[config.mk]
export PLATFORM = ihp-sg13g2
export DESIGN_NAME = sine_sample_scheduler
export DESIGN_NICKNAME = d
export VERILOG_FILES = /design/src/rtl/sine_sched_pkg.sv /design/src/rtl/sine_table_rom.sv /design/src/rtl/sine_sample_scheduler.sv
export SDC_FILE = /design/constraint.sdc
export NUM_CORES = 1
export LEC_CHECK = 0
export BUFFER_PORTS_ARGS = -buffer_cell sg13g2_buf_2
export CORE_ASPECT_RATIO = 0.5
export CORE_MARGIN = 30
export CORE_UTILIZATION = 35
export DETAILED_ROUTE_END_ITERATION = 6
export SYNTH_ARGS = -nofsm -noshare
export SYNTH_HDL_FRONTEND = slang
export SYNTH_SLANG_ARGS = --single-unit
[constraint.sdc]
create_clock -name clk -period 1.9 [get_ports clk]
set_clock_uncertainty 0.15 [all_clocks]
set_input_delay 0.19 -clock clk [delete_from_list [all_inputs] [get_ports clk]]
set_output_delay 0.19 -clock clk [all_outputs]
set_load 0.02 [all_outputs]
[src/rtl/sine_sched_pkg.sv]
// Shared types and constants for the sine sample scheduler: table geometry,
// sample width, FSM states, dither LFSR constants and index arithmetic.
package sine_sched_pkg;

  localparam int TABLE_LEN = 40;
  localparam int DATA_W    = 24;
  localparam int IDX_W     = 6;

  // Fibonacci LFSR: taps 16,14,13,11 map to bits 15,13,12,10.
  localparam logic [15:0] LFSR_SEED = 16'hACE1;
  localparam logic [15:0] LFSR_TAPS = 16'hB400;

  typedef enum logic [1:0] {
    IDLE,
    RUN,
    FETCH
  } state_t;

  // A step that would skip past the whole table degrades to a plain walk.
  function automatic logic [IDX_W-1:0] eff_step(input logic [5:0] step_cfg);
    return (step_cfg >= IDX_W'(TABLE_LEN)) ? IDX_W'(1) : step_cfg;
  endfunction

  // (idx + step) mod TABLE_LEN; both operands are below TABLE_LEN.
  function automatic logic [IDX_W-1:0] next_idx(input logic [IDX_W-1:0] idx,
                                                input logic [IDX_W-1:0] step);
    logic [IDX_W:0] sum;
    sum = {1'b0, idx} + {1'b0, step};
    if (sum >= (IDX_W+1)'(TABLE_LEN)) sum = sum - (IDX_W+1)'(TABLE_LEN);
    return sum[IDX_W-1:0];
  endfunction

endpackage

[src/rtl/sine_table_rom.sv]
// 40-entry, 24-bit sine table (amplitude 2500000, 9 degrees per entry) with a
// registered read port. Only the first quarter wave is stored; the rest is
// folded out of it by symmetry.
module sine_table_rom
  import sine_sched_pkg::*;
(
  input  logic                     clk,
  input  logic                     rd_en,
  input  logic [IDX_W-1:0]         addr,
  output logic signed [DATA_W-1:0] data
);

  logic [DATA_W-1:0] rom_val;

  function automatic logic [DATA_W-1:0] quarter(input logic [3:0] k);
    case (k)
      4'd0:    return 24'd0;
      4'd1:    return 24'd391086;
      4'd2:    return 24'd772542;
      4'd3:    return 24'd1134976;
      4'd4:    return 24'd1469463;
      4'd5:    return 24'd1767767;
      4'd6:    return 24'd2022542;
      4'd7:    return 24'd2227516;
      4'd8:    return 24'd2377641;
      4'd9:    return 24'd2469221;
      4'd10:   return 24'd2500000;
      default: return 24'd0;
    endcase
  endfunction

  // Fold the table index onto the quarter wave and restore the sign.
  // NOTE: every variable driven here gets a default first, so no path can leave it unassigned and infer a latch.
  always_comb begin
    rom_val = '0;
    if (addr <= 6'd10)      rom_val = quarter(4'(addr));
    else if (addr <= 6'd20) rom_val = quarter(4'(6'd20 - addr));
    else if (addr <= 6'd30) rom_val = -quarter(4'(addr - 6'd20));
    else                    rom_val = -quarter(4'(6'd40 - addr));
  end

  // Registered read, enabled only for the FETCH cycle.
  // NOTE: this read register is left unreset; it is always rewritten in FETCH before anything consumes it.
  always_ff @(posedge clk) begin
    if (rd_en) data <= rom_val;
  end

endmodule

[src/rtl/sine_sample_scheduler.sv]
// Sine sample scheduler: walks the sine table with a programmable tick period,
// phase step and amplitude shift, presents samples on valid/ready and counts
// samples dropped while the previous one was still pending.
// Optional feature: define SCHED_DITHER_EN to add LFSR dither (saturating)
// after the shift; without it out_data is exactly the shifted table value.
module sine_sample_scheduler
  import sine_sched_pkg::*;
#(
  parameter int DIV_W = 16,
  parameter int OVR_W = 8
) (
  input  logic              clk,
  input  logic              reset,
  input  logic              enable,
  input  logic [DIV_W-1:0]  div_cfg,
  input  logic [5:0]        step_cfg,
  input  logic [1:0]        shift_cfg,
  output logic [DATA_W-1:0] out_data,
  output logic              out_valid,
  input  logic              out_ready,
  output logic              busy,
  output logic [OVR_W-1:0]  overrun_cnt
);

  state_t                   state, state_nxt;
  logic                     start, tick;
  logic [DIV_W-1:0]         div_q, cnt;
  logic [IDX_W-1:0]         step_q, idx;
  logic [1:0]               shift_q;
  logic                     fetch_q;
  logic                     do_load;
  logic signed [DATA_W-1:0] rom_data, scaled;
  logic [DATA_W-1:0]        sample;

  sine_table_rom u_rom (
    .clk   (clk),
    .rd_en (state == FETCH),
    .addr  (idx),
    .data  (rom_data)
  );

  // Next-state logic: start from IDLE, tick out of RUN, FETCH always completes.
  always_comb begin
    state_nxt = state;
    start     = 1'b0;
    tick      = 1'b0;
    case (state)
      IDLE: if (enable) begin
        state_nxt = RUN;
        start     = 1'b1;
      end
      RUN: if (!enable) begin
        state_nxt = IDLE;
      end else if (cnt >= div_q) begin
        state_nxt = FETCH;
        tick      = 1'b1;
      end
      FETCH:   state_nxt = enable ? RUN : IDLE;
      default: state_nxt = IDLE;
    endcase
  end

  // State register.
  // NOTE: sequential state uses non-blocking assignments so every flop samples pre-edge values.
  always_ff @(posedge clk) begin
    if (reset) state <= IDLE;
    else       state <= state_nxt;
  end

  // Config capture, tick divider (counts through FETCH too) and table index.
  always_ff @(posedge clk) begin
    if (reset) begin
      div_q   <= '0;
      step_q  <= '0;
      shift_q <= '0;
      cnt     <= '0;
      idx     <= '0;
      fetch_q <= 1'b0;
    end else begin
      fetch_q <= (state == FETCH);
      if (start) begin
        div_q   <= div_cfg;
        step_q  <= eff_step(step_cfg);
        shift_q <= shift_cfg;
        cnt     <= '0;
        idx     <= '0;
      end else if (state == RUN) begin
        cnt <= tick ? '0 : cnt + DIV_W'(1);
      end else if (state == FETCH) begin
        cnt <= cnt + DIV_W'(1);
        idx <= next_idx(idx, step_q);
      end
    end
  end

  assign scaled  = rom_data >>> shift_q;
  assign do_load = fetch_q && (!out_valid || out_ready);
  assign busy    = (state != IDLE);

`ifdef SCHED_DITHER_EN
  logic [15:0]     lfsr;
  logic [4:0]      dith;
  logic [DATA_W:0] dith_sum;

  // Dither LFSR advances once per sample actually loaded.
  always_ff @(posedge clk) begin
    if (reset)        lfsr <= LFSR_SEED;
    else if (do_load) lfsr <= {lfsr[14:0], ^(lfsr & LFSR_TAPS)};
  end

  // Add lfsr[3:0]-8 to the shifted sample and clamp to the signed range.
  always_comb begin
    dith     = {1'b0, lfsr[3:0]} - 5'd8;
    dith_sum = {scaled[DATA_W-1], scaled} + {{(DATA_W-4){dith[4]}}, dith};
    sample   = dith_sum[DATA_W-1:0];
    if (dith_sum[DATA_W] != dith_sum[DATA_W-1])
      sample = dith_sum[DATA_W] ? {1'b1, {(DATA_W-1){1'b0}}} : {1'b0, {(DATA_W-1){1'b1}}};
  end
`else
  assign sample = scaled;
`endif

  // Output register and overrun counter: load when free or being accepted, else drop.
  always_ff @(posedge clk) begin
    if (reset) begin
      out_data    <= '0;
      out_valid   <= 1'b0;
      overrun_cnt <= '0;
    end else if (do_load) begin
      out_data  <= sample;
      out_valid <= 1'b1;
    end else begin
      if (fetch_q && overrun_cnt != '1) overrun_cnt <= overrun_cnt + OVR_W'(1);
      if (out_valid && out_ready)       out_valid   <= 1'b0;
    end
  end

endmodule

---- Word-level counts from Yosys, hierarchy flattened ----
Memory sizes are Yosys's and may differ from the RTL's. A register that Yosys moved wholly into a read port is not among the register bits.
Index checks and enable logic that the tools add are counted.
word-level totals
  flip-flop bits (word level) ............. 106
  bits in read-only memories .............. 1408
  input bits .............................. 28
  output and inout port bits .............. 34
  logic and storage cells ................. 79
  memories kept ........................... 4
operators by class
  $add $sub $neg .......................... 9
  $lt $le $gt $ge ......................... 6
  equal/unequal tests ..................... 5
  shift-type cells ........................ 1
  multiplexer cells ....................... 28
  bitwise gates (word level) .............. 2
  reductions and logical operators ........ 13
memories
  name              words  width  read ports  clocked after Yosys merged registers in  write ports  RTL line              source
  (name not given)  16     22     1           1                                        0            sine_table_rom.sv:16  case (k)
  (name not given)  16     22     1           0                                        0            sine_table_rom.sv:16
  (name not given)  16     22     1           0                                        0            sine_table_rom.sv:16
  (name not given)  16     22     1           0                                        0            sine_table_rom.sv:16
operators with widths
  cell                   count
  $mux 24                9
  $mux 16                3
  $neg 24->24            2
  $sshr 24x2->24         1
  $add 16x1->16 const B  1
  $ge 16x16->1           1
  $le 6x5->1 const B     2
  $mux 6                 2
  $add 8x1->8 const B    1
  $mux 1                 8
  $mux 4                 2
  $ne 8x8->1 const B     1
  $add 6x6->7            1
  $ge 7x6->1 const B     1
  $ge 6x6->1 const B     1
  $le 6x4->1 const B     1
  $mux 2                 3
  $pmux 2 s3             1
  $reduce_and 2->1       3
  $reduce_bool 2->1      3
  $sub 6x6->6 const B    1
  $sub 3x4->4 const A    1
  $sub 4x3->4 const B    1
  $sub 4x4->4 const A    1
  10 further kinds       13

---- Depth between registers and ports, before layout ----
An unclocked memory read counts as a cell.
  depth after elaboration ................. 9
  mapped depth ............................ 12
  mapped depth without buffers ............ 8

---- Cells and area by module ----
Synthesis repeated with hierarchy kept, for this count alone.
unflattened totals
  cell total of the unflattened synthesis .. 919
  area total of the unflattened synthesis .. 13314.3 um^2
modules (own cells, without submodules)
  module                 times used  cells an instance  area an instance (um^2)  seq. area each (um^2)
  sine_sample_scheduler  1           552                8898.5                   4017.1
  sine_table_rom         1           367                4415.8                   1126.7

---- Worst setup path after synthesis ----
OpenSTA, ideal clock, no wires.
  path kind ............................... register to register
  start point ............................. register idx[1]
  end point ............................... register with a tool-made name
  setup time .............................. 0.123 ns
  arrival ................................. 1.561 ns
  data required time ...................... 1.627 ns
  setup slack ............................. 0.066 ns
  stages on the path, launching flop included .. 12
  path buffers ............................ 3
  clock period less this slack ............ 1.834 ns
  cell sequence ........................... dfrbpq_1 > buf_8 > a22oi_1 > o21ai_1 > a221oi_1 > or3_1 > nand3_1 > buf_8 > xnor2_1 > buf_8 > nand4_1 > nand3_1
RTL lines
  item                    RTL line                     source
  from (decl)             sine_sample_scheduler.sv:28  logic [IDX_W-1:0] step_q, idx;
  from (signal assigned)  sine_sample_scheduler.sv:91  idx <= next_idx(idx, step_q);

---- Final worst setup path ----
  start point ............................. register idx[1]
  end point ............................... register u_rom.data[7]
between the ends
  longest elaborated chain between the ends .. 9
  elaborated cells on any way between the ends .. 20
  those cells by class .................... 5 x add/sub; 3 x order compare; 9 x mux; 3 x memory
ends and longest elaborated chain
  item                                               RTL line                                    source
  $sub 4x4->4 / $sub 4x3->4 (equally long branches)  sine_table_rom.sv:39, sine_table_rom.sv:38
  $mem_v2 16x22                                      n/a
  $mux 24                                            sine_table_rom.sv:38                        else if (addr <= 6'd30) rom_val = -quarter(4'(addr - 6'd20));
  $mux 24                                            sine_table_rom.sv:37                        else if (addr <= 6'd20) rom_val = quarter(4'(6'd20 - addr));
  $mux 24                                            sine_table_rom.sv:36                        if (addr <= 6'd10) rom_val = quarter(4'(addr));
  $neg 24->24, on equally long branches              sine_table_rom.sv:39, sine_table_rom.sv:38
  $mux 24                                            sine_table_rom.sv:38
  $mux 24                                            sine_table_rom.sv:37
  $mux 24 *                                          sine_table_rom.sv:36
  to (signal assigned)                               sine_table_rom.sv:45                        if (rd_en) data <= rom_val;
  to (decl)                                          sine_table_rom.sv:10                        output logic signed [DATA_W-1:0] data
Mark *: on every way between the ends. The rest lies on a longest branch, timed or not. The select of a mux whose other input is x is not followed.
A chain may end at the register's enable or synchronous reset.

==> results.yml <==
status:
  status: "finished with violations"
  violations: "fanout limit"
cts:
  clock-sinks: 126
  root_buffer: "buf_16"
  cts_tree: "done"
  htreeDepth: 5
  clockBufferDepth: 3
  numCtsBuffers: 49
  clk_latency_ns: 0.29
  path_clk_slew_ns: 0.02
logic_synthesis:
  synth-seq-cells: 126
  synthMuxAreaShare_pct: 5.93
  ys_seq_area_share_pct: 42.4
  yosysWarnings: 1
  synth_xor_area_share_pct: 4.49
  synth_comb_area_leader: "simple AND/OR/NAND/NOR gates"
  ys_types: 32
  syn_inst: 994
  synth-compound-area-share_pct: 18.3
  syn_area_um2: 14600
  synth-simple-area-share_pct: 22.4
  avgSynthCellArea_um2: 14.6
placement:
  dpl.cell_count: 1220
  port_buffers: 61
  dpl_cell_area_um2: 16300
  gp_congestion: 0.509
  hpwl_um: 25400
die:
  boundaryPins: 62
  row_count: 38
  fp.dieArea_um2: 71100
  die_x_um: 348
  n_tap_cell: 0
  initial_utilization_pct: 35.2
  core_area_um2: 41400
  die_h_um: 204
drt:
  drc: 0
  firstDrtPassIters: 4
  wl_metal2_um: 16800
  wl_per_cell_um: 25.3
  viasPerCell: 6.06
  drt-total-wl_um: 33000
  top_layer: "Metal4"
  ant_nets: 0
  wl_metal4_um: 2000
  vias: 7892
  drt_iter0_drc: 586
  wl_metal3_um: 14300
layout:
  fin_nets: 1331
  stdcell_count: 1303
  layout-drive-gt1-share_pct: 10.1
  synthToLayoutAreaGrowth_pct: 30.7
  antennaDiodeCount: 0
  stdcell_area_um2: 19000
  finish.utilization_pct: 46.0
hold_path:
  holdPathEnd: "step_q[0]$_SDFFE_PP0P_"
  hp-start: "step_cfg[0]"
  worstHoldPathCells: 4
  hold_class: "in2reg"
setup_path:
  reg2reg_slack_ns: 0.08
  r2r.worst_path.cells: 12
  critPathLaunch: "idx[1]$_SDFFE_PP0P_"
  cp_max_fo: 8
  crit_type: "reg2reg"
  path_cells: "buf_2 > buf_2 > buf_1 > buf_1 > o21ai_1 > o21ai_1 > a22oi_1 > nor2_1 > a21oi_1 > a21oi_1 > a21oi_1 > o21ai_1"
  arrival_ns: 1.83
  startpoint_type: "register"
  endpoint_kind: "register"
  slowest_delay_ns: 0.19
  r2r_end: "u_rom.data[7]$_DFFE_PP_"
  slowest_stage: "dfrbpq_1"
  cp.required_ns: 1.91
  reg2reg_from: "idx[1]$_SDFFE_PP0P_"
global_route:
  grt-ovfl-total: 0
  grt_usage_pct: 6.03
  antenna_found_initial: 0
  grt_pass1_wl_um: 51300
  grt_pass1_vias: 7789
  grt_max_degree: 17
timing:
  max-slew-margin-rel_pct: 85.8
  tightest_slew_ns: 0.357
  setup_violations: 0
  final_max_slew_viol_count: 0
  fanout_violations: 1
  fin_crit_ns: 1.82
  post-route-period-util_pct: 95.8
  fmax_mhz: 549
  finalHoldViolations: 0
  fin_tns_setup_ns: 0
pwr:
  powerDensity_nw_per_um2: 468
  leakagePower_nw: 1520
  vdd_ir_drop_max_uv: 8050
  power_mw: 8.90
job:
  maxCapViolCount: 0
==> cells by family after synthesis <==
kind of cell	count (synthesis)
and+or+nand+nor	391
AOI/OAI and AO/OA	269
buffers and inverters	132
DFF	126
xor gates and xnor gates	45
muxes	30
other	1
==> placed cells by master, fill, tap and decap left out, types with 27 or more instances in the layout <==
| cell type | instances |
|---|---|
| xnor2_1 | 30 |
| dfrbpq_1 | 122 |
| nand2b_1 | 28 |
| tiehi | 126 |
| nand3_1 | 49 |
| o21ai_1 | 102 |
| a22oi_1 | 52 |
| buf_1 | 123 |
| nand2_1 | 113 |
| buf_16 | 49 |
| nor2_1 | 111 |
| a21oi_1 | 86 |
| inv_1 | 43 |
| dlygate4sd3_1 | 27 |
| buf_2 | 72 |
==> worst max-delay path by stage <==
stage                     cells after the start                      end
after floorplan                              11                 register
after global placement                        9                 register
after detailed placement                      9                 register
after CTS                                     9                 register
after global routing                         11                 register
final                                        12  u_rom.data[7]$_DFFE_PP_
==> worst max-delay path: cells and delay by family, from the launching register on <==
kind,cells,cell delay (ns)
and+or+nand+nor,1,0.11
buffers and inverters,4,0.67
AOI/OAI and AO/OA,7,0.56
DFF,1,0.19
==> per-stage QoR <==
stage / hold slack [ns] / worst slack, ns
after floorplan: 0.112 / 0.0661
after global placement: 0.129 / 0.0603
after detailed placement: 0.136 / 0.0313
after CTS: 0.0763 / 0.0178
after global routing: 0.120 / -0.0265
final: 0.0976 / 0.0790
==> timing repair <==
item / CTS / global route
gates resized for setup: 0 / 7
endpoints found under the setup margin: 1 / 27
setup buffers: 1 / 4
pin swaps: 1 / 6
cloned: 0 / 0
hold buffers: 27 / 0
hold endpoints to repair: 25 / 0
==> power breakdown <==
part | switching (mW) | internal, mW
registers | 0.0249 | 3.65
clock network | 1.21 | 3.73
logic | 0.143 | 0.146
total | 1.38 | 7.52
==> synth_stat cells (all sizes together) <==
cell type  count  area, µm²
a21o          17        216
a21oi         86        780
a221oi        12        174
a22oi         52        564
and2           7       63.5
and3           4       50.8
and4           4       58.1
buf           91        720
dfrbpq       126       6170
inv           41        223
mux2          14        254
mux4          16        610
nand2        113        820
nand2b        28        254
nand3         49        445
nand3b         7       88.9
nand4         16        174
nor2         112        816
nor2b         11       99.8
nor3          25        234
nor4           4       43.5
o21ai        102        925
or2            9       81.6
or3            2       25.4
tiehi          1       7.26
xnor2         30        435
xor2          15        218
==> metal layers <==
layer / global-route usage, % / vias to the layer above
Metal1: - / 4059
Metal2: 15.0 / 3504
Metal3: 9.50 / 329
Metal4: 0.215 / 0
Metal5: 0 / -
==> cell type report <==
class | instances | area, µm²
Multi-Input combinational cell | 735 | 7460
Tie cell | 126 | 914
Inverter | 41 | 223
Fill cell | 2466 | 22300
Clock buffer | 49 | 2220
Clock inverter | 2 | 10.9
Timing Repair Buffer | 224 | 2020
Sequential cell | 126 | 6180
No activity file was read; power rests on OpenSTA's default activity.
